This design was run with modified .lib files in place of the original ASAP7 PDK's. Gate delays, capacitances and power were changed (see the excerpt below), so these are not the results of the original ASAP7. The PDK's .lef, .gds and wire RC files are unchanged.

===== config.mk =====
export PLATFORM = asap7
export DESIGN_NAME = id_hazard_stage
export DESIGN_NICKNAME = d
export VERILOG_FILES = /design/src/rtl/id_hazard_stage.sv
export SDC_FILE = /design/constraint.sdc
export NUM_CORES = 1
export LEC_CHECK = 0
export BC_NLDM_LIB_FILES = /design/modified/asap7sc7p5t_AO_RVT_FF_nldm_211120.lib /design/modified/asap7sc7p5t_INVBUF_RVT_FF_nldm_220122.lib /design/modified/asap7sc7p5t_OA_RVT_FF_nldm_211120.lib /design/modified/asap7sc7p5t_SIMPLE_RVT_FF_nldm_211120.lib /design/modified/asap7sc7p5t_SEQ_RVT_FF_nldm_220123.lib
export BUFFER_PORTS_ARGS = -buffer_cell BUFx2_ASAP7_75t_R
export CORE_MARGIN = 2
export CORE_UTILIZATION = 58
export CORNER = BC
export DETAILED_ROUTE_END_ITERATION = 7
export GPL_ROUTABILITY_DRIVEN = 0
export HOLD_SLACK_MARGIN = 2.0
export PLACE_DENSITY = 0.89
export RECOVER_POWER = 100
export SLEW_MARGIN = 20
export SYNTH_ARGS = -nofsm -noshare
export SYNTH_HDL_FRONTEND = slang
export SYNTH_SLANG_ARGS = --single-unit

===== constraint.sdc =====
# times in ps, capacitances in fF
create_clock -name clk -period 1550 [get_ports clk]
set_input_delay 155 -clock clk [delete_from_list [all_inputs] [get_ports clk]]
set_output_delay 155 -clock clk [all_outputs]
set_load 10 [all_outputs]

===== src/rtl/id_hazard_stage.sv =====
// Decode-stage holding slot: operand forwarding, load-use stalls and in-ID branch/jump resolution.
// Optional ID_PERF_CNT_EN adds saturating stall-cycle and redirect-pulse counters.
`timescale 1ns/1ps
module id_hazard_stage #(
    parameter int DATA_W   = 32,
    parameter int REG_AW   = 5,
    parameter int FWD_SRC  = 2,
    parameter int LOAD_LAT = 1
) (
    input  logic                        clk,
    input  logic                        rst,
    input  logic                        in_valid,
    output logic                        in_ready,
    input  logic [31:0]                 in_instr,
    input  logic [DATA_W-1:0]           in_pc,
    input  logic [2:0]                  br_op,
    output logic [REG_AW-1:0]           rs_addr,
    output logic [REG_AW-1:0]           rt_addr,
    input  logic [DATA_W-1:0]           rf_rdata1,
    input  logic [DATA_W-1:0]           rf_rdata2,
    input  logic [FWD_SRC-1:0]          fwd_valid,
    input  logic [FWD_SRC-1:0]          fwd_is_load,
    input  logic [FWD_SRC*REG_AW-1:0]   fwd_addr,
    input  logic [FWD_SRC*DATA_W-1:0]   fwd_data,
    output logic                        out_valid,
    input  logic                        out_ready,
    output logic [31:0]                 out_instr,
    output logic [DATA_W-1:0]           out_pc,
    output logic [DATA_W-1:0]           out_rs_val,
    output logic [DATA_W-1:0]           out_rt_val,
    output logic                        redirect_valid,
    output logic [DATA_W-1:0]           redirect_pc
`ifdef ID_PERF_CNT_EN
    ,
    output logic [31:0]                 perf_stall_cnt,
    output logic [31:0]                 perf_redirect_cnt
`endif
);

    localparam int CNT_W = $clog2(LOAD_LAT + 1);

    typedef enum logic [1:0] {S_EMPTY, S_HOLD, S_STALL} state_t;

    state_t                    state_q, state_d;
    logic [31:0]               instr_q, instr_d;
    logic [DATA_W-1:0]         pc_q, pc_d;
    logic [CNT_W-1:0]          cnt_q, cnt_d;
    logic                      redir_q, redir_d;
    logic [DATA_W-1:0]         rpc_q, rpc_d;

    logic signed [DATA_W-1:0]  rs_val, rt_val;
    logic                      rs_haz, rt_haz;
    logic                      hold, hazard, taken, out_fire, in_fire;
    logic [DATA_W-1:0]         pc4, imm_ext, target;

    // Lowest-index matching writer wins; a load there means the value is not ready yet.
    function automatic void fwd_lookup(
        input  logic [REG_AW-1:0]         addr,
        input  logic [DATA_W-1:0]         rf_val,
        input  logic [FWD_SRC-1:0]        vld,
        input  logic [FWD_SRC-1:0]        is_load,
        input  logic [FWD_SRC*REG_AW-1:0] dst,
        input  logic [FWD_SRC*DATA_W-1:0] data,
        output logic [DATA_W-1:0]         val,
        output logic                      haz
    );
        logic found;
        found = 1'b0;
        val   = rf_val;
        haz   = 1'b0;
        for (int i = 0; i < FWD_SRC; i++) begin
            if (!found && vld[i] && (dst[i*REG_AW +: REG_AW] == addr)) begin
                found = 1'b1;
                haz   = is_load[i];
                if (!is_load[i]) val = data[i*DATA_W +: DATA_W];
            end
        end
        if (addr == '0) begin
            val = '0;
            haz = 1'b0;
        end
    endfunction

    assign rs_addr = REG_AW'(instr_q[25:21]);
    assign rt_addr = REG_AW'(instr_q[20:16]);

    always_comb begin
        rs_val = '0;
        rt_val = '0;
        rs_haz = 1'b0;
        rt_haz = 1'b0;
        fwd_lookup(rs_addr, rf_rdata1, fwd_valid, fwd_is_load, fwd_addr, fwd_data, rs_val, rs_haz);
        fwd_lookup(rt_addr, rf_rdata2, fwd_valid, fwd_is_load, fwd_addr, fwd_data, rt_val, rt_haz);

        hold   = (state_q == S_HOLD);
        hazard = hold && (rs_haz || rt_haz);

        pc4     = pc_q + DATA_W'(4);
        imm_ext = {{(DATA_W-18){instr_q[15]}}, instr_q[15:0], 2'b00};
        target  = pc4 + imm_ext;
        case (br_op)
            3'd1:    taken = (rs_val == rt_val);
            3'd2:    taken = (rs_val != rt_val);
            3'd3:    taken = rs_val[DATA_W-1] || (rs_val == '0);
            3'd4:    taken = !rs_val[DATA_W-1] && (rs_val != '0);
            3'd5: begin
                taken  = 1'b1;
                target = {pc4[DATA_W-1:28], instr_q[25:0], 2'b00};
            end
            3'd6: begin
                taken  = 1'b1;
                target = rs_val;
            end
            default: taken = 1'b0;
        endcase

        out_valid = rst && hold && !hazard;
        out_fire  = out_valid && out_ready;
        // Taken control transfer blocks intake so no wrong-path instruction slips in.
        in_ready  = rst && ((state_q == S_EMPTY) || (hold && out_ready && !hazard && !taken));
        in_fire   = in_valid && in_ready;

        state_d = state_q;
        instr_d = instr_q;
        pc_d    = pc_q;
        cnt_d   = cnt_q;
        redir_d = 1'b0;
        rpc_d   = rpc_q;
        case (state_q)
            S_EMPTY: begin
                if (in_fire) begin
                    state_d = S_HOLD;
                    instr_d = in_instr;
                    pc_d    = in_pc;
                end
            end
            S_HOLD: begin
                if (hazard) begin
                    state_d = S_STALL;
                    cnt_d   = CNT_W'(LOAD_LAT);
                end else if (out_fire) begin
                    if (taken) begin
                        state_d = S_EMPTY;
                        redir_d = 1'b1;
                        rpc_d   = target;
                    end else if (in_fire) begin
                        instr_d = in_instr;
                        pc_d    = in_pc;
                    end else begin
                        state_d = S_EMPTY;
                    end
                end
            end
            S_STALL: begin
                cnt_d = cnt_q - CNT_W'(1);
                if (cnt_q == CNT_W'(1)) state_d = S_HOLD;
            end
            default: state_d = S_EMPTY;
        endcase
    end

    always_ff @(posedge clk) begin
        if (!rst) begin
            state_q <= S_EMPTY;
            instr_q <= '0;
            pc_q    <= '0;
            cnt_q   <= '0;
            redir_q <= 1'b0;
            rpc_q   <= '0;
        end else begin
            state_q <= state_d;
            instr_q <= instr_d;
            pc_q    <= pc_d;
            cnt_q   <= cnt_d;
            redir_q <= redir_d;
            rpc_q   <= rpc_d;
        end
    end

    assign out_instr      = instr_q;
    assign out_pc         = pc_q;
    assign out_rs_val     = rs_val;
    assign out_rt_val     = rt_val;
    assign redirect_valid = redir_q && rst;
    assign redirect_pc    = rpc_q;

`ifdef ID_PERF_CNT_EN
    logic [31:0] stall_cnt_q, stall_cnt_d;
    logic [31:0] redir_cnt_q, redir_cnt_d;

    always_comb begin
        stall_cnt_d = stall_cnt_q;
        redir_cnt_d = redir_cnt_q;
        if ((state_q == S_STALL) && (stall_cnt_q != 32'hFFFF_FFFF)) stall_cnt_d = stall_cnt_q + 32'd1;
        if (redir_d && (redir_cnt_q != 32'hFFFF_FFFF))              redir_cnt_d = redir_cnt_q + 32'd1;
    end

    always_ff @(posedge clk) begin
        if (!rst) begin
            stall_cnt_q <= '0;
            redir_cnt_q <= '0;
        end else begin
            stall_cnt_q <= stall_cnt_d;
            redir_cnt_q <= redir_cnt_d;
        end
    end

    assign perf_stall_cnt    = stall_cnt_q;
    assign perf_redirect_cnt = redir_cnt_q;
`endif

endmodule


===== asap7_excerpts/config.mk =====
# From asap7/config.mk (excerpt)
# A value set with ?= is a default, which the design's own settings replace.
export DONT_USE_CELLS          = *x1p*_ASAP7* *xp*_ASAP7*
export DONT_USE_CELLS          += SDF* ICG*
export IO_PLACER_H             ?= M4
export IO_PLACER_V             ?= M5
export PLACE_DENSITY ?= 0.60
export MIN_ROUTING_LAYER       ?= M2
export MIN_CLK_ROUTING_LAYER   ?= M4
export MAX_ROUTING_LAYER       ?= M7

===== asap7_excerpts/tech.lef =====
# From asap7/lef/asap7_tech_1x_201209.lef (excerpt)
LAYER M2
  TYPE ROUTING ;
  DIRECTION HORIZONTAL ;
  WIDTH 0.018 ;
  PITCH 0.045 0.036 ;
END M2
LAYER M3
  TYPE ROUTING ;
  DIRECTION VERTICAL ;
  PITCH 0.036 ;
  WIDTH 0.018 ;
END M3
LAYER M4
  TYPE ROUTING ;
  DIRECTION HORIZONTAL ;
  PITCH 0.048 ;
  WIDTH 0.024 ;
END M4
LAYER M5
  TYPE ROUTING ;
  DIRECTION VERTICAL ;
  PITCH 0.048 ;
  WIDTH 0.024 ;
END M5
LAYER M6
  TYPE ROUTING ;
  DIRECTION HORIZONTAL ;
  PITCH 0.064 ;
  WIDTH 0.032 ;
END M6
LAYER M7
  TYPE ROUTING ;
  DIRECTION VERTICAL ;
  PITCH 0.064 ;
  WIDTH 0.032 ;
  TYPE ROUTING ;
  DIRECTION VERTICAL ;
END M7
# From asap7/lef/asap7sc7p5t_28_R_1x_220121a.lef (excerpt)
SITE asap7sc7p5t
  CLASS CORE ;
  SIZE 0.054 BY 0.270 ;
END asap7sc7p5t

===== asap7_excerpts/setRC.tcl =====
# From asap7/setRC.tcl (excerpt)
# kohm/um and fF/um, for estimates until the routed wires are extracted.
set_layer_rc -layer M2 -resistance 4.62311E-02 -capacitance 1.84542E-01
set_layer_rc -layer M3 -resistance 3.63251E-02 -capacitance 1.53955E-01
set_layer_rc -layer M4 -resistance 2.03083E-02 -capacitance 1.89434E-01
set_layer_rc -layer M5 -resistance 1.93005E-02 -capacitance 1.71593E-01
set_layer_rc -layer M6 -resistance 1.18619E-02 -capacitance 1.76146E-01
set_layer_rc -layer M7 -resistance 1.25311E-02 -capacitance 1.47030E-01
set_wire_rc -signal -resistance 3.23151E-02 -capacitance 1.73323E-01
set_wire_rc -clock -resistance 5.13971E-02 -capacitance 1.44549E-01

===== asap7_excerpts/modified/cells.lib =====
/* modified .lib (not the original values) */
/* An excerpt, not the whole library; the values are the modified ones that the flow read. Cells:
   for some kinds of gate, the type with the most instances after synthesis of the first run. Some
   cells of the worst setup path after layout of the first run are included. Some of that path's
   arcs have their delay table, with only the index points near the path's slews and loads. Where
   several tables fit an arc's edges, the slowest sets its delay; tables that set no delay on this
   path are left out. Further tables are examples, with their first few index points only. Units and
   nominal conditions, the same in each file, are given once. Everything else is left out. */
/* /design/modified/asap7sc7p5t_AO_RVT_FF_nldm_211120.lib (modified) */
library (asap7sc7p5t_AO_RVT_FF_nldm_211120) {
  delay_model : table_lookup;
  capacitive_load_unit (1,ff);
  leakage_power_unit : "1pW";
  time_unit : "1ps";
  voltage_unit : "1V";
  nom_voltage : 0.77;
  lu_table_template (delay_template_7x7_x1) {
    variable_1 : input_net_transition;
    variable_2 : total_output_net_capacitance;
  }
  cell (AO21x1_ASAP7_75t_R) {
    area : 0.08748;
    leakage_power () {
      value : 42.6479;
    }
    pin (Y) {
      direction : output;
      function : "(A1 * A2) + (B)";
      max_capacitance : 46.08;
      timing () {
        related_pin : "A2";
        timing_sense : positive_unate;
        timing_type : combinational;
        cell_fall (delay_template_7x7_x1) {
          index_1 ("5, 10");
          index_2 ("23.04, 46.08");
          values ( \
            "80.9764, 145.827", \
            "82.6308, 147.5" \
          );
        }
      }
    }
    pin (A1) {
      direction : input;
      capacitance : 0.861811;
      rise_capacitance : 0.861811;
      fall_capacitance : 0.85012;
    }
    pin (A2) {
      direction : input;
      capacitance : 0.8815;
      rise_capacitance : 0.8815;
      fall_capacitance : 0.881261;
    }
    pin (B) {
      direction : input;
      capacitance : 0.881904;
      rise_capacitance : 0.871277;
      fall_capacitance : 0.881904;
    }
  }
}
/* /design/modified/asap7sc7p5t_INVBUF_RVT_FF_nldm_220122.lib (modified) */
library (asap7sc7p5t_INVBUF_RVT_FF_nldm_211120) {
  lu_table_template (delay_template_7x7_x1) {
    variable_1 : input_net_transition;
    variable_2 : total_output_net_capacitance;
  }
  cell (BUFx2_ASAP7_75t_R) {
    area : 0.0729;
    leakage_power () {
      value : 61.7548;
    }
    pin (Y) {
      direction : output;
      function : "A";
      max_capacitance : 92.16;
    }
    pin (A) {
      direction : input;
      capacitance : 0.617435;
      rise_capacitance : 0.617435;
      fall_capacitance : 0.617075;
    }
  }
  cell (BUFx6f_ASAP7_75t_R) {
    area : 0.1458;
    pin (Y) {
      direction : output;
      function : "A";
      max_capacitance : 184.32;
      timing () {
        related_pin : "A";
        timing_sense : positive_unate;
        timing_type : combinational;
        cell_fall (delay_template_7x7_x1) {
          index_1 ("160, 320");
          index_2 ("46.08, 92.16");
          values ( \
            "70.935, 93.9977", \
            "88.6064, 111.759" \
          );
        }
      }
    }
    pin (A) {
      direction : input;
      capacitance : 1.42648;
      rise_capacitance : 1.42648;
      fall_capacitance : 1.42269;
    }
  }
  cell (INVx1_ASAP7_75t_R) {
    area : 0.04374;
    leakage_power () {
      value : 14.6773;
    }
    pin (Y) {
      direction : output;
      function : "!A";
      max_capacitance : 46.08;
      timing () {
        related_pin : "A";
        timing_sense : negative_unate;
        timing_type : combinational;
        cell_rise (delay_template_7x7_x1) {
          index_1 ("5, 10, 20");
          index_2 ("0.72, 1.44");
          values ( \
            "5.40546, 7.46082", \
            "6.94372, 9.21103", \
            "9.12066, 12.1323" \
          );
        }
      }
    }
    pin (A) {
      direction : input;
      capacitance : 0.861482;
      rise_capacitance : 0.861434;
      fall_capacitance : 0.861482;
    }
  }
}
/* /design/modified/asap7sc7p5t_OA_RVT_FF_nldm_211120.lib (modified) */
library (asap7sc7p5t_OA_RVT_FF_nldm_211120) {
  lu_table_template (delay_template_7x7_x1) {
    variable_1 : input_net_transition;
    variable_2 : total_output_net_capacitance;
  }
  power_lut_template (power_template_7x7_x1) {
    variable_1 : input_transition_time;
    variable_2 : total_output_net_capacitance;
  }
  cell (OA211x2_ASAP7_75t_R) {
    area : 0.11664;
    leakage_power () {
      value : 61.5272;
    }
    pin (Y) {
      direction : output;
      function : "(A1 * B * C) + (A2 * B * C)";
      max_capacitance : 92.16;
      timing () {
        related_pin : "B";
        timing_sense : positive_unate;
        timing_type : combinational;
        when : "(A1 * !A2 * C)";
        cell_rise (delay_template_7x7_x1) {
          index_1 ("20, 40, 80, 160");
          index_2 ("1.44, 2.88");
          values ( \
            "20.1316, 22.6314", \
            "23.038, 25.5591", \
            "27.1206, 29.7258", \
            "31.633, 34.4268" \
          );
        }
      }
      internal_power () {
        related_pin : "C";
        when : "(!A1 * A2 * B)";
        rise_power (power_template_7x7_x1) {
          index_1 ("5, 10");
          index_2 ("1.44, 2.88");
          values ( \
            "0.183822, 0.188627", \
            "0.182117, 0.18676" \
          );
        }
      }
    }
    pin (A1) {
      direction : input;
      capacitance : 0.508696;
      rise_capacitance : 0.504441;
      fall_capacitance : 0.508696;
    }
    pin (A2) {
      direction : input;
      capacitance : 0.536194;
      rise_capacitance : 0.535863;
      fall_capacitance : 0.536194;
    }
    pin (B) {
      direction : input;
      capacitance : 0.410796;
      rise_capacitance : 0.410796;
      fall_capacitance : 0.404474;
    }
    pin (C) {
      direction : input;
      capacitance : 0.420425;
      rise_capacitance : 0.420425;
      fall_capacitance : 0.412793;
    }
  }
}
/* /design/modified/asap7sc7p5t_SIMPLE_RVT_FF_nldm_211120.lib (modified) */
library (asap7sc7p5t_SIMPLE_RVT_FF_nldm_250407) {
  lu_table_template (delay_template_7x7) {
    variable_1 : input_net_transition;
    variable_2 : total_output_net_capacitance;
  }
  power_lut_template (power_template_7x7) {
    variable_1 : input_transition_time;
    variable_2 : total_output_net_capacitance;
  }
  cell (AND3x1_ASAP7_75t_R) {
    area : 0.08748;
    cell_leakage_power : 44.4928;
    leakage_power () {
      value : 44.4928;
    }
    pin (Y) {
      direction : output;
      function : "(A * B * C)";
      max_capacitance : 46.08;
    }
    pin (A) {
      direction : input;
      capacitance : 0.614123;
      rise_capacitance : 0.613277;
      fall_capacitance : 0.614123;
    }
    pin (B) {
      direction : input;
      capacitance : 0.5757;
      rise_capacitance : 0.5757;
      fall_capacitance : 0.565199;
    }
    pin (C) {
      direction : input;
      capacitance : 0.606692;
      rise_capacitance : 0.606692;
      fall_capacitance : 0.595469;
    }
  }
  cell (AND4x1_ASAP7_75t_R) {
    area : 0.10206;
    pin (Y) {
      direction : output;
      function : "(A * B * C * D)";
      max_capacitance : 46.08;
      timing () {
        related_pin : "A";
        timing_sense : positive_unate;
        timing_type : combinational;
        cell_rise (delay_template_7x7) {
          index_1 ("5, 10");
          index_2 ("23.04, 46.08");
          values ( \
            "87.4863, 152.721", \
            "88.7388, 153.965" \
          );
        }
      }
    }
    pin (A) {
      direction : input;
      capacitance : 0.618135;
      rise_capacitance : 0.617005;
      fall_capacitance : 0.618135;
    }
    pin (B) {
      direction : input;
      capacitance : 0.577027;
      rise_capacitance : 0.577027;
      fall_capacitance : 0.567117;
    }
    pin (C) {
      direction : input;
      capacitance : 0.575384;
      rise_capacitance : 0.575384;
      fall_capacitance : 0.564594;
    }
    pin (D) {
      direction : input;
      capacitance : 0.592253;
      rise_capacitance : 0.592253;
      fall_capacitance : 0.580777;
    }
  }
  cell (MAJx2_ASAP7_75t_R) {
    area : 0.13122;
    cell_leakage_power : 82.0775;
    leakage_power () {
      value : 82.0775;
    }
    pin (Y) {
      direction : output;
      function : "(A * B) + (A * C) + (B * C)";
      max_capacitance : 92.16;
      timing () {
        related_pin : "A";
        timing_sense : positive_unate;
        timing_type : combinational;
        cell_rise (delay_template_7x7) {
          index_1 ("5, 10, 20");
          index_2 ("1.44, 2.88");
          values ( \
            "20.5973, 23.784", \
            "22.3875, 25.5692", \
            "25.9286, 29.1009" \
          );
        }
      }
    }
    pin (A) {
      direction : input;
      capacitance : 0.607282;
      rise_capacitance : 0.607282;
      fall_capacitance : 0.607;
    }
    pin (B) {
      direction : input;
      capacitance : 1.15064;
      rise_capacitance : 1.14048;
      fall_capacitance : 1.15064;
    }
    pin (C) {
      direction : input;
      capacitance : 0.990895;
      rise_capacitance : 0.988549;
      fall_capacitance : 0.990895;
    }
  }
  cell (NAND2x1_ASAP7_75t_R) {
    area : 0.08748;
    cell_leakage_power : 27.0184;
    leakage_power () {
      value : 27.0184;
    }
    pin (Y) {
      direction : output;
      function : "(!A) + (!B)";
      max_capacitance : 46.08;
      timing () {
        related_pin : "B";
        timing_sense : negative_unate;
        timing_type : combinational;
        cell_rise (delay_template_7x7) {
          index_1 ("160, 320");
          index_2 ("0.72, 1.44");
          values ( \
            "35.6767, 44.2338", \
            "52.6493, 63.9747" \
          );
        }
      }
    }
    pin (A) {
      direction : input;
      capacitance : 1.42425;
      rise_capacitance : 1.42425;
      fall_capacitance : 1.37981;
    }
    pin (B) {
      direction : input;
      capacitance : 1.42633;
      rise_capacitance : 1.4242;
      fall_capacitance : 1.42633;
    }
  }
  cell (NOR2x1_ASAP7_75t_R) {
    area : 0.08748;
    cell_leakage_power : 26.6063;
    leakage_power () {
      value : 26.6063;
    }
    pin (Y) {
      direction : output;
      function : "(!A * !B)";
      max_capacitance : 46.08;
      timing () {
        related_pin : "A";
        timing_sense : negative_unate;
        timing_type : combinational;
        cell_rise (delay_template_7x7) {
          index_1 ("5, 10");
          index_2 ("0.72, 1.44, 2.88");
          values ( \
            "8.10003, 10.3552, 14.766", \
            "9.55497, 11.8821, 16.315" \
          );
        }
      }
    }
    pin (A) {
      direction : input;
      capacitance : 1.20928;
      rise_capacitance : 1.16855;
      fall_capacitance : 1.20928;
    }
    pin (B) {
      direction : input;
      capacitance : 1.22565;
      rise_capacitance : 1.22565;
      fall_capacitance : 1.22348;
    }
  }
  cell (OR3x1_ASAP7_75t_R) {
    area : 0.08748;
    cell_leakage_power : 42.2279;
    leakage_power () {
      value : 42.2279;
    }
    pin (Y) {
      direction : output;
      function : "(A) + (B) + (C)";
      max_capacitance : 46.08;
    }
    pin (A) {
      direction : input;
      capacitance : 0.634084;
      rise_capacitance : 0.634084;
      fall_capacitance : 0.632893;
    }
    pin (B) {
      direction : input;
      capacitance : 0.594791;
      rise_capacitance : 0.583416;
      fall_capacitance : 0.594791;
    }
    pin (C) {
      direction : input;
      capacitance : 0.62688;
      rise_capacitance : 0.614168;
      fall_capacitance : 0.62688;
    }
  }
  cell (OR5x1_ASAP7_75t_R) {
    area : 0.11664;
    pin (Y) {
      direction : output;
      function : "(A) + (B) + (C) + (D) + (E)";
      max_capacitance : 46.08;
      timing () {
        related_pin : "C";
        timing_sense : positive_unate;
        timing_type : combinational;
        cell_fall (delay_template_7x7) {
          index_1 ("20, 40, 80");
          index_2 ("1.44, 2.88, 5.76");
          values ( \
            "50.2659, 57.5264, 69.5067", \
            "54.9483, 62.2608, 74.2908", \
            "62.0069, 69.5735, 81.9193" \
          );
        }
      }
    }
    pin (A) {
      direction : input;
      capacitance : 0.55032;
      rise_capacitance : 0.55032;
      fall_capacitance : 0.548473;
    }
    pin (B) {
      direction : input;
      capacitance : 0.506804;
      rise_capacitance : 0.495751;
      fall_capacitance : 0.506804;
    }
    pin (C) {
      direction : input;
      capacitance : 0.50486;
      rise_capacitance : 0.493271;
      fall_capacitance : 0.50486;
    }
    pin (D) {
      direction : input;
      capacitance : 0.505254;
      rise_capacitance : 0.492765;
      fall_capacitance : 0.505254;
    }
    pin (E) {
      direction : input;
      capacitance : 0.5448;
      rise_capacitance : 0.531515;
      fall_capacitance : 0.5448;
    }
  }
  cell (XNOR2x2_ASAP7_75t_R) {
    area : 0.16038;
    cell_leakage_power : 69.4643;
    leakage_power () {
      value : 69.4643;
    }
    pin (Y) {
      direction : output;
      function : "(A * B) + (!A * !B)";
      max_capacitance : 92.16;
      internal_power () {
        related_pin : "B";
        rise_power (power_template_7x7) {
          index_1 ("5, 10");
          index_2 ("1.44, 2.88");
          values ( \
            "1.05063, 1.06721", \
            "1.0406, 1.05618" \
          );
        }
      }
    }
    pin (A) {
      direction : input;
      capacitance : 1.07142;
      rise_capacitance : 1.06507;
      fall_capacitance : 1.07142;
    }
    pin (B) {
      direction : input;
      capacitance : 1.0042;
      rise_capacitance : 1.0042;
      fall_capacitance : 0.909035;
    }
  }
  cell (XOR2x2_ASAP7_75t_R) {
    area : 0.16038;
    pin (Y) {
      direction : output;
      function : "(A * !B) + (!A * B)";
      max_capacitance : 92.16;
      timing () {
        related_pin : "A";
        timing_sense : non_unate;
        timing_type : combinational;
        cell_rise (delay_template_7x7) {
          index_1 ("20, 40, 80, 160");
          index_2 ("1.44, 2.88");
          values ( \
            "33.3412, 36.5274", \
            "37.9802, 41.1412", \
            "44.7846, 47.9542", \
            "54.9593, 58.133" \
          );
        }
      }
    }
    pin (A) {
      direction : input;
      capacitance : 0.985868;
      rise_capacitance : 0.909532;
      fall_capacitance : 0.985868;
    }
    pin (B) {
      direction : input;
      capacitance : 1.07092;
      rise_capacitance : 1.07092;
      fall_capacitance : 1.06445;
    }
  }
}
/* /design/modified/asap7sc7p5t_SEQ_RVT_FF_nldm_220123.lib (modified) */
library (asap7sc7p5t_SEQ_RVT_FF_nldm_220123) {
  lu_table_template (delay_template_7x7) {
    variable_1 : input_net_transition;
    variable_2 : total_output_net_capacitance;
  }
  power_lut_template (passive_power_template_7x1) {
    variable_1 : input_transition_time;
  }
  cell (DFFHQNx1_ASAP7_75t_R) {
    area : 0.2916;
    leakage_power () {
      value : 94.9397;
    }
    pin (QN) {
      direction : output;
      function : "IQN";
      max_capacitance : 46.08;
      timing () {
        related_pin : "CLK";
        timing_sense : non_unate;
        timing_type : rising_edge;
        cell_rise (delay_template_7x7) {
          index_1 ("20, 40, 80");
          index_2 ("5.76, 11.52");
          values ( \
            "88.1463, 113.358", \
            "94.0064, 119.218", \
            "101.632, 126.827" \
          );
        }
      }
    }
    pin (CLK) {
      direction : input;
      capacitance : 0.610752;
      rise_capacitance : 0.605415;
      fall_capacitance : 0.610752;
      internal_power () {
        when : "(!D * !QN)";
        fall_power (passive_power_template_7x1) {
          index_1 ("5, 10, 20");
          values ( \
            "0.58395, 0.579237, 0.575042" \
          );
        }
      }
    }
    pin (D) {
      direction : input;
      capacitance : 0.726979;
      rise_capacitance : 0.726979;
      fall_capacitance : 0.72453;
    }
    ff (IQN,IQNN) {
      clocked_on : "CLK";
      next_state : "!D";
    }
  }
}

Results with the modified .lib:
---- The excerpt's cells in the synthesized netlist of the first run ----
instances and area
  cell              count  area of all instances (sq um)
  INVx1             126    5.511
  BUFx2             124    9.040
  OA211x2           115    13.414
  AO21x1            112    9.798
  DFFHQNx1          100    29.160
  NAND2x1           94     8.223
  XNOR2x2           92     14.755
  AND3x1            67     5.861
  XOR2x2            47     7.538
  OR3x1             41     3.587
  NOR2x1            25     2.187
  AND4x1            15     1.531
  OR5x1             13     1.516
  BUFx6f            8      1.166
  MAJx2             6      0.787
  other types (29)  373    45.271
  total             1358   159.345

---- Slew, load and delay along the final worst setup path of the first run ----
With extracted wires. A load is pins plus wire; the timer also models wire resistance, so a delay can differ from the table's value at that load.
start of the path
  path type ............................... reg2reg
  launch clock arrival .................... 70.8 ps
arc by arc
  cell      timing arc  edges       wire delay to the input (ps)  input transition (ps)  fanout  output load (fF)  arc delay (ps)
  DFFHQNx1  CLK->QN     rise->rise  0.0                           36.5                   5       6.76              96.9
  XOR2x2    A->Y        rise->rise  1.1                           77.5                   1       0.68              42.7
  AND4x1    A->Y        rise->rise  0.0                           9.5                    35      29.21             98.1
  NAND2x1   B->Y        rise->fall  6.6                           208.5                  34      30.55             159.3
  NAND2x1   A->Y        fall->rise  12.9                          261.2                  8       6.18              108.1
  OA211x2   A2->Y       rise->rise  0.6                           124.9                  6       6.16              38.8
  XOR2x2    A->Y        rise->fall  0.8                           23.1                   1       0.64              27.7
  OR4x1     C->Y        fall->fall  0.0                           8.0                    1       0.85              36.7
  OR4x1     A->Y        fall->fall  0.1                           14.7                   1       1.60              38.5
  OR5x1     C->Y        fall->fall  0.4                           20.8                   2       2.35              54.9
  AO31x2    A3->Y       fall->fall  0.2                           28.7                   2       1.59              24.5
  AO21x1    A2->Y       fall->fall  0.1                           9.4                    53      59.21             176.5
  BUFx6f    A->Y        fall->fall  16.1                          390.1                  78      87.94             96.0
  NAND2x1   B->Y        fall->rise  64.3                          224.5                  1       0.56              40.3
  OA211x2   B->Y        rise->rise  0.1                           44.1                   1       0.84              22.4
end of the path
  arrival time ............................ 1235.6 ps
  required time ........................... 1604.8 ps
  setup slack ............................. 369.2 ps

Results with the modified .lib:
==> results of run 1 <==
[sequential cells by signal (all words and copies together) (netlist names)]
signal / flops
cnt_q: 1
out_pc: 32
out_instr: 32
redirect_pc: 32
redir_q: 1
state_q: 2
[per-layer routing]
layer / share of wire / GRT usage / wire (µm)
M2: 0.29 / 0.275 / 1520
M3: 0.46 / 0.277 / 2420
M4: 0.20 / 0.0929 / 1060
M5: 0.055 / 0.0455 / 289
M6: 0 / 0 / 0
M7: 0 / 0 / 0
[path summary, 6_finish.rpt]
kind / start / endpoint / depth (start not counted)
max: out_instr[22]$_SDFFE_PN0P_ / out_pc[9]$_SDFFE_PN0P_ / 14
max reg2reg: out_instr[22]$_SDFFE_PN0P_ / out_pc[9]$_SDFFE_PN0P_ / 14
min: redirect_pc[0]$_SDFFE_PN0P_ / redirect_pc[0]$_SDFFE_PN0P_ / 2
min reg2reg: redirect_pc[0]$_SDFFE_PN0P_ / redirect_pc[0]$_SDFFE_PN0P_ / 2
[power by group through the flow]
stage	clock [W]	combinational [W]	sequential, W
2_1_floorplan	0	0.000232	0.0000964
3_3_place_gp	0	0.000265	0.000103
3_5_place_dp	0	0.000267	0.000103
4_1_cts	0.0000537	0.000268	0.0000997
5_1_grt	0.0000561	0.000276	0.000100
6_report	0.0000542	0.000270	0.0000999
[cells by family after synthesis]
group                      share of synthesized area
AOI/OAI and AO/OA                              0.325
adders and majority gates                    0.00622
and+or+nand+nor                                0.218
xor gates and xnor gates                       0.143
buffers and inverters                          0.124
DFF                                            0.183
[cells in the final DEF (no fill, tap or decap), types with 2 or more instances in the layout]
master / count
AOI211x1: 2
OAI21x1: 8
NOR3x1: 3
XOR2x2: 47
OA31x2: 16
INVx1: 127
BUFx6f: 3
OR4x1: 18
AND3x1: 67
XNOR2x2: 92
OR3x1: 41
XOR2x1: 3
AO31x2: 2
AO22x1: 26
AND4x1: 15
AND5x1: 6
DFFHQNx1: 100
OR2x2: 18
NOR2x1: 25
AO211x2: 5
AOI21x1: 8
AND2x2: 64
OR5x1: 13
AO32x1: 16
AOI221x1: 2
MAJx2: 6
OA21x2: 82
BUFx2: 389
BUFx4: 9
AO222x2: 2
AO21x1: 112
AOI22x1: 2
NAND3x1: 7
INVx4: 2
OA22x2: 4
OA211x2: 115
AO221x1: 40
NAND2x1: 96
[final cells by class]
class | count | area (µm²)
sequential | 100 | 29.2
clock buffer | 10 | 0.991
timing repair buffer | 392 | 28.8
fill | 1400 | 88.2
inverter | 127 | 5.55
multi-input combinational | 966 | 110
clock inverter | 5 | 0.423
tap | 120 | 3.50
[metrics by stage]
stage	utilization	setup slack, ps	power, W	hold WS (ps)	area (µm²)
3_5_place_dp	0.665	518	0.000370	65.8	178
3_3_place_gp	0.664	532	0.000368	65.2	177
4_1_cts	0.671	595	0.000421	68.6	179
2_1_floorplan	-	797	0.000328	68.7	159
6_report	0.669	369	0.000424	68.8	179
5_1_grt	0.669	368	0.000433	69.4	179
[tightest hold or removal path, stage by stage, from the launching register on]
cell,delay [ps]
DFFHQNx1,62
INVx1,9
OA211x2,19
==> impl_metrics.tcl, run 1 <==
set metrics [dict create \
    fp.dieArea_um2 423 \
    grt_max_degree 99 \
    finalSetupViolCount 0 \
    maxCapViolCount 1 \
    fin_crit_ps 1181 \
    start_util 0.597 \
    yosys-top-cells-area "DFFHQNx1 (18%), XNOR2x2 (9.3%), OA211x2 (8.4%), AO21x1 (6.1%), BUFx2 (5.7%)" \
    grtUsageTotal 0.141 \
    rsz0062_at_grt "false" \
    layout-drive-gt1-share 0.539 \
    tightestPinTransition_ps 459 \
    critPathRequiredTime_ps 1605 \
    cts_root_buf "BUFx4" \
    syn-cell-area_um2 159 \
    max_freq_mhz 847 \
    cts_sinks 100 \
    cts_tree "done" \
    io_pins 386 \
    grt_pass1_vias 12500 \
    start_kind "flop" \
    reg2reg_slack_ps 369 \
    crit_arrival_ps 1236 \
    synth_fp_nets 1572 \
    vias_per_cell 8.34 \
    final.setup.tns_ps 0 \
    combPwrFrac 0.637 \
    ys.warnings.count 1 \
    path_delay_family "simple AND/OR/NAND/NOR gates" \
    power_switching_w 0.000214 \
    cpMostUsedCell "NAND2x1" \
    holdBufCountCts 0 \
    power_switching_share 0.505 \
    hold_violations 0 \
    drt-total-wl_um 5280 \
    synthesis.instances 1358 \
    numCtsBuffers 9 \
    clockBufferDepth 2 \
    core_um2 267 \
    synth_most_common_cell "INVx1" \
    slowest_stage "AO21x1" \
    status "finished, violations left" \
    cp-end-kind "flop" \
    power.leakage_nw 69.1 \
    min_path_type "reg2reg" \
    synth.top_cells.by_count "INVx1 (126), BUFx2 (124), OA211x2 (115)" \
    post-dp-hpwl_um 4410 \
    area_growth_pct 12.1 \
    yosysTopAreaCellShare 0.183 \
    clk_latency_ps 71 \
    io_buffers 385 \
    place_inst 1705 \
    relSlewSlack -0.436 \
    synth_area_leader_cell "DFFHQNx1" \
    ant_nets 0 \
    power.density_mw_per_mm2 2370 \
    postSynthAreaPerCell_um2 0.117 \
    path_cells "XOR2x2, AND4x1, NAND2x1, NAND2x1, OA211x2, XOR2x2, OR4x1, OR4x1, OR5x1, AO31x2, AO21x1, BUFx6f, NAND2x1, OA211x2" \
    min_period_over_period 0.762 \
    p_int_w 0.000210 \
    cts_setup_buffers 0 \
    grt_pass1_wl_um 7550 \
    clock_skew_ps 8.44 \
    path_max_fanout 78 \
    antenna_cells 0 \
    seq_area_frac_synth 0.183 \
    critPathMaxStageDelay_ps 177 \
    htree_levels 3 \
    drt_iter0_drc 464 \
    synth_top_flop_cell "DFFHQNx1" \
    drtPass1Iterations 4 \
    placementRows 60 \
    ys_async_sr_fraction 0 \
    routedWlPerCell_um 3.07 \
    cp_num_buf_inv 1 \
    cts_resized 0 \
    gr-total-overflow 0 \
    violations "capacitance limit, slew limit" \
    instances_no_fill 1720 \
    drc 0 \
    die_y_um 20.6 \
    ys_ff_latch 100 \
    finalMaxSlewViolations 54 \
    vias 14300 \
    max-vdd-ir-drop_v 0.00107 \
    die_width_um 20.6 \
    nNetsFinal 1810 \
    critPathKind "reg2reg" \
    path_clk_slew_ps 36 \
    clock_power_share 0.128 \
    yosysUniqueCellTypes 44 \
    pwr-share-seq 0.236 \
]
(Power assumes the default switching activity.)
==> run 2: changes to the inputs <==
--- a/config.mk
+++ b/config.mk
@@ -8,12 +8,12 @@
 export BC_NLDM_LIB_FILES = /design/modified/asap7sc7p5t_AO_RVT_FF_nldm_211120.lib /design/modified/asap7sc7p5t_INVBUF_RVT_FF_nldm_220122.lib /design/modified/asap7sc7p5t_OA_RVT_FF_nldm_211120.lib /design/modified/asap7sc7p5t_SIMPLE_RVT_FF_nldm_211120.lib /design/modified/asap7sc7p5t_SEQ_RVT_FF_nldm_220123.lib
 export BUFFER_PORTS_ARGS = -buffer_cell BUFx2_ASAP7_75t_R
 export CORE_MARGIN = 2
-export CORE_UTILIZATION = 58
+export CORE_UTILIZATION = 49
 export CORNER = BC
 export DETAILED_ROUTE_END_ITERATION = 7
 export GPL_ROUTABILITY_DRIVEN = 0
 export HOLD_SLACK_MARGIN = 2.0
-export PLACE_DENSITY = 0.89
+export PLACE_DENSITY = 0.8
 export RECOVER_POWER = 100
 export SLEW_MARGIN = 20
 export SYNTH_ARGS = -nofsm -noshare
==> constraint.sdc (replaced) <==
# times in ps, capacitances in fF
create_clock -name clk -period 975 [get_ports clk]
set_input_delay 97.5 -clock clk [delete_from_list [all_inputs] [get_ports clk]]
set_output_delay 97.5 -clock clk [all_outputs]
set_load 10 [all_outputs]
Results with the modified .lib:
==> impl_metrics.tcl, run 2 (synthesis gave the netlist of run 1 again) <==
set metrics [dict create \
    status "completed" \
    start_util 0.499 \
    power.leakage_nw 69.6 \
    hold_violations 0 \
    rsz0062_at_grt "false" \
    layout-drive-gt1-share 0.544 \
    drt_iter0_drc 418 \
    htree_levels 3 \
    die_y_um 22.0 \
    drtPass1Iterations 4 \
    io_pins 386 \
    max-vdd-ir-drop_v 0.00114 \
    die_width_um 22.0 \
    routedWlPerCell_um 3.09 \
    final_common_cell "BUFx2" \
    instances_no_fill 1741 \
    grt_pass1_vias 12700 \
    final.setup.tns_ps 0 \
    cts_tree "done" \
    maxCapViolCount 0 \
    rr_worst_depth 15 \
    drc 0 \
    place_inst 1721 \
    drt-total-wl_um 5380 \
    ant_nets 0 \
    clk_latency_ps 72 \
    tightestPinTransition_ps 283 \
    cts_sinks 100 \
    r2r-end "out_pc[14]$_SDFFE_PN0P_" \
    min_from "in_pc[2]" \
    post-dp-hpwl_um 4440 \
    vias 14400 \
    clockBufferDepth 2 \
    area_growth_pct 13.3 \
    cp-end-kind "flop" \
    fin_crit_ps 890 \
    grt_pass1_wl_um 7630 \
    holdBufCountCts 0 \
    antenna_cells 0 \
    finalSetupViolCount 0 \
    fp.dieArea_um2 485 \
    hold_depth 2 \
    cts_setup_buffers 0 \
    grt_max_degree 99 \
    finalMaxSlewViolations 0 \
    grtUsageTotal 0.127 \
    reg2reg_slack_ps 85 \
    start_kind "flop" \
    layout_common_cells "BUFx2 (394), INVx1 (126), OA211x2 (115)" \
    critPathKind "reg2reg" \
    nNetsFinal 1818 \
    vias_per_cell 8.28 \
    clock_skew_ps 7.55 \
    multi_input_area_um2 110 \
    min_path_type "in2reg" \
    cts_resized 0 \
    fillers 1803 \
    cp-startpoint "out_instr[25]$_SDFFE_PN0P_" \
    wl_m3_um 2280 \
    wirelength_m2_um 1840 \
    hold_path_end "out_pc[2]$_SDFFE_PN0P_" \
    min_period_over_period 0.913 \
    critPathRequiredTime_ps 1032 \
    power.density_mw_per_mm2 3760 \
    placementRows 66 \
    numCtsBuffers 9 \
    cts_root_buf "BUFx4" \
    gr-total-overflow 0 \
    relSlewSlack 0.116 \
    max_freq_mhz 1120 \
    core_um2 319 \
    seq_area_um2 29.2 \
    route.m4.wl_um 844 \
    io_buffers 385 \
    crit_arrival_ps 947 \
    rr_startpoint "out_instr[25]$_SDFFE_PN0P_" \
    path_clk_slew_ps 38 \
    path_max_fanout 38 \
]
[run 2: changes by cell type in the layout (fill, tap and decap cells not counted), moves of 2 or more]
cell / previous run / this run
NAND2x1: 96 / 94
INVx5: 0 / 3
NAND2x2: 1 / 3
BUFx2: 389 / 394
[run 2: layer usage]
layer / part of all wire / vias up / GRT usage
M1: - / 5257 / -
M2: 0.34 / 7591 / 0.270
M3: 0.42 / 1293 / 0.229
M5: 0.078 / 0 / 0.0575
M6: 0 / 0 / 0
M7: 0 / - / 0
M4: 0.16 / 282 / 0.0681
[run 2: power by group]
part	total, W	leakage [nW]	internal (W)	switching [W]
clock	0.0000948	0.749	0.0000232	0.0000716
sequential	0.000159	10.3	0.000137	0.0000216
combinational	0.000426	58.6	0.000171	0.000255
[run 2: per-stage QoR]
stage,area [µm²],setup slack [ps],total power (W),utilization,hold WS (ps)
finish,181,84.6,0.000679,0.565,34.4
global route,181,78.5,0.000697,0.565,31.2
CTS,180,173,0.000679,0.564,33.5
detailed placement,178,160,0.000587,0.557,65.7
global placement,178,170,0.000585,0.557,65.0
floorplan,159,337,0.000522,-,68.7
[run 2: worst max path at each step]
stage                                    endpoint  cells past startpoint
final                     out_pc[14]$_SDFFE_PN0P_                     15
after global routing      out_pc[14]$_SDFFE_PN0P_                     15
after CTS                 state_q[0]$_SDFFE_PN0P_                     15
after detailed placement  state_q[0]$_SDFFE_PN0P_                     16
after global placement    state_q[0]$_SDFFE_PN0P_                     16
after floorplan                          in_ready                     14
[run 2: worst max-delay path: stages (launching register included)]
cell      delay, ps
DFFHQNx1         93
XOR2x2           40
AND4x1           24
BUFx2            58
NAND2x2         108
AO221x1          50
AND3x1           32
XOR2x2           29
OR4x1            38
OR4x1            39
OR5x1            57
AO31x2           26
AO21x2           74
BUFx2            93
NAND2x1          35
OA211x2          22
[run 2: cell type report]
class / count / area share
multi-input cells: 966 / 0.612
repair buffers: 400 / 0.163
clock inverters: 7 / 0.00638
flip-flops and latches: 100 / 0.161
clock buffers: 9 / 0.00509
inverters: 127 / 0.0308
well taps: 132 / 0.0213
==> run 3: changes to the inputs <==
--- a/config.mk
+++ b/config.mk
@@ -8,12 +8,12 @@
 export BC_NLDM_LIB_FILES = /design/modified/asap7sc7p5t_AO_RVT_FF_nldm_211120.lib /design/modified/asap7sc7p5t_INVBUF_RVT_FF_nldm_220122.lib /design/modified/asap7sc7p5t_OA_RVT_FF_nldm_211120.lib /design/modified/asap7sc7p5t_SIMPLE_RVT_FF_nldm_211120.lib /design/modified/asap7sc7p5t_SEQ_RVT_FF_nldm_220123.lib
 export BUFFER_PORTS_ARGS = -buffer_cell BUFx2_ASAP7_75t_R
 export CORE_MARGIN = 2
-export CORE_UTILIZATION = 49
+export CORE_UTILIZATION = 54
 export CORNER = BC
 export DETAILED_ROUTE_END_ITERATION = 7
 export GPL_ROUTABILITY_DRIVEN = 0
 export HOLD_SLACK_MARGIN = 2.0
-export PLACE_DENSITY = 0.8
+export PLACE_DENSITY = 0.84
 export RECOVER_POWER = 100
 export SLEW_MARGIN = 20
 export SYNTH_ARGS = -nofsm -noshare
==> constraint.sdc (replaced) <==
# times in ps, capacitances in fF
create_clock -name clk -period 860 [get_ports clk]
set_input_delay 258 -clock clk [delete_from_list [all_inputs] [get_ports clk]]
set_output_delay 258 -clock clk [all_outputs]
set_load 10 [all_outputs]
Results with the modified .lib:
==> impl_metrics.tcl, run 3 (synthesis gave the netlist of run 1 again) <==
set metrics [dict create \
    path_max_fanout 8 \
    clock_power_share 0.136 \
    io_pins 386 \
    instances_no_fill 1848 \
    clk_latency_ps 71 \
    power_switching_share 0.505 \
    crit_arrival_ps 686 \
    vias 15100 \
    route.m4.wl_um 951 \
    drt-total-wl_um 5520 \
    holdBufCountCts 0 \
    nNetsFinal 1931 \
    fin_crit_ps 944 \
    start_kind "input port" \
    cp-startpoint "fwd_addr[1]" \
    cp-end-kind "output port" \
    rr_startpoint "out_pc[2]$_SDFFE_PN0P_" \
    min_period_over_period 1.10 \
    io_buffers 385 \
    finalMaxSlewViolations 0 \
    clock_skew_ps 6.94 \
    relSlewSlack 0.444 \
    grt_pass1_vias 13600 \
    rsz0062_at_grt "true" \
    vias_per_cell 8.17 \
    placed_area_um2 189 \
    finalSetupViolCount 1 \
    grt_max_degree 98 \
    layout-drive-gt1-share 0.575 \
    combPwrFrac 0.640 \
    cts_root_buf "BUFx4" \
    clockBufferDepth 2 \
    drtPass1Iterations 4 \
    die_y_um 21.2 \
    post-place-ws_ps -103 \
    ant_nets 0 \
    power.leakage_nw 80.0 \
    max_freq_mhz 1060 \
    cts_tree "done" \
    drc 0 \
    tightestPinTransition_ps 178 \
    path_clk_slew_ps 35 \
    maxCapViolCount 0 \
    min_from "redirect_pc[5]$_SDFFE_PN0P_" \
    p_int_w 0.000397 \
    violations "setup timing" \
    htree_levels 3 \
    fp.dieArea_um2 448 \
    p_total_w 0.000802 \
    numCtsBuffers 9 \
    post-dp-hpwl_um 4610 \
    critPathRequiredTime_ps 602 \
    final_cell_area_um2 193 \
    place_inst 1820 \
    wirelength_m2_um 1730 \
    drt_iter0_drc 465 \
    die_width_um 21.2 \
    critPathKind "in2out" \
    start_util 0.547 \
    status "finished, violations left" \
    gr-total-overflow 0 \
    post-route-util 0.662 \
    area_growth_pct 21.0 \
    min_path_type "reg2reg" \
    pwr-share-seq 0.225 \
    core_um2 291 \
    final_common_cell "BUFx2" \
    wl_m3_um 2390 \
    max-vdd-ir-drop_v 0.00149 \
    grt_pass1_wl_um 7960 \
    fillers 1581 \
    antenna_cells 0 \
    layout_common_cells "BUFx2 (380), INVx1 (125), OA211x2 (115)" \
    grtUsageTotal 0.141 \
    cts_sinks 100 \
    routedWlPerCell_um 2.98 \
    placementRows 63 \
    hold_violations 0 \
    power.density_mw_per_mm2 4160 \
    power_switching_w 0.000405 \
    layout_setup_ws_ps -84.4 \
]
[run 3: changes by cell type in the layout (fill, tap and decap cells not counted), moves of 2 or more]
cell	delta
BUFx3	+99
BUFx6f	+23
BUFx2	-14
AND2x2	-5
AND2x4	+5
BUFx12f	+2
BUFx4f	+2
INVx4	-2
INVx5	+2
[run 3: final timing paths]
check	to	slack (ps)	depth (start not counted)
hold / removal	redirect_pc[5]$_SDFFE_PN0P_	68	2
setup / recovery	in_ready	-84	16
hold reg to reg	redirect_pc[5]$_SDFFE_PN0P_	68	2
setup reg to reg	redirect_pc[30]$_SDFFE_PN0P_	167	16
[run 3: stage by stage]
| step | hold slack, ps | setup TNS (ps) |
|---|---|---|
| floorplan | 68.7 | -62.7 |
| global placement | 65.3 | -103 |
| detailed placement | 65.1 | -103 |
| CTS | 67.8 | -83.6 |
| global route | 69.9 | -89.3 |
| finish | 67.9 | -84.4 |
[run 3: area by class of cell]
class | count | area, µm² | share of cell area
repair buffers | 513 | 41.4 | 0.215
well taps | 126 | 3.67 | 0.0191
clock buffers | 9 | 0.919 | 0.00477
flip-flops and latches | 100 | 29.2 | 0.151
multi-input cells | 966 | 111 | 0.575
clock inverters | 7 | 1.12 | 0.00582
inverters | 127 | 5.63 | 0.0292
[run 3: repair_timing]
item / 4_1_cts / 5_1_grt
setup endpoints to repair: 1 / 1
setup buffers: 7 / 0
pin swaps: 21 / 3
gates resized for setup: 28 / 4
cloned: 5 / 0
[run 3: power groups by stage]
stage,combinational [W],clock (W),sequential [W]
after floorplan,0.000423,0,0.000174
after global placement,0.000502,0,0.000185
after detailed placement,0.000505,0,0.000185
after CTS,0.000510,0.000109,0.000180
after global routing,0.000526,0.000114,0.000181
final,0.000513,0.000109,0.000180
[run 3: worst max-delay path, cell delays in order]
cell,delay [ps]
BUFx12f,13
XOR2x2,27
AND4x2,36
BUFx6f,23
NAND2x2,17
BUFx6f,29
AO221x1,31
AO32x1,33
OR5x1,50
OR4x1,47
AO21x1,27
AOI21x1,18
AO31x2,27
AND2x4,19
INVx5,6
BUFx12f,18
[run 3: metal layers]
metal / up-vias / share of wire / GRT usage
M7: - / 0.00054 / 0.000872
M6: 2 / 0.00018 / 0
M5: 4 / 0.080 / 0.0681
M4: 310 / 0.17 / 0.0816
M3: 1491 / 0.43 / 0.257
M2: 7811 / 0.31 / 0.290
M1: 5481 / - / -
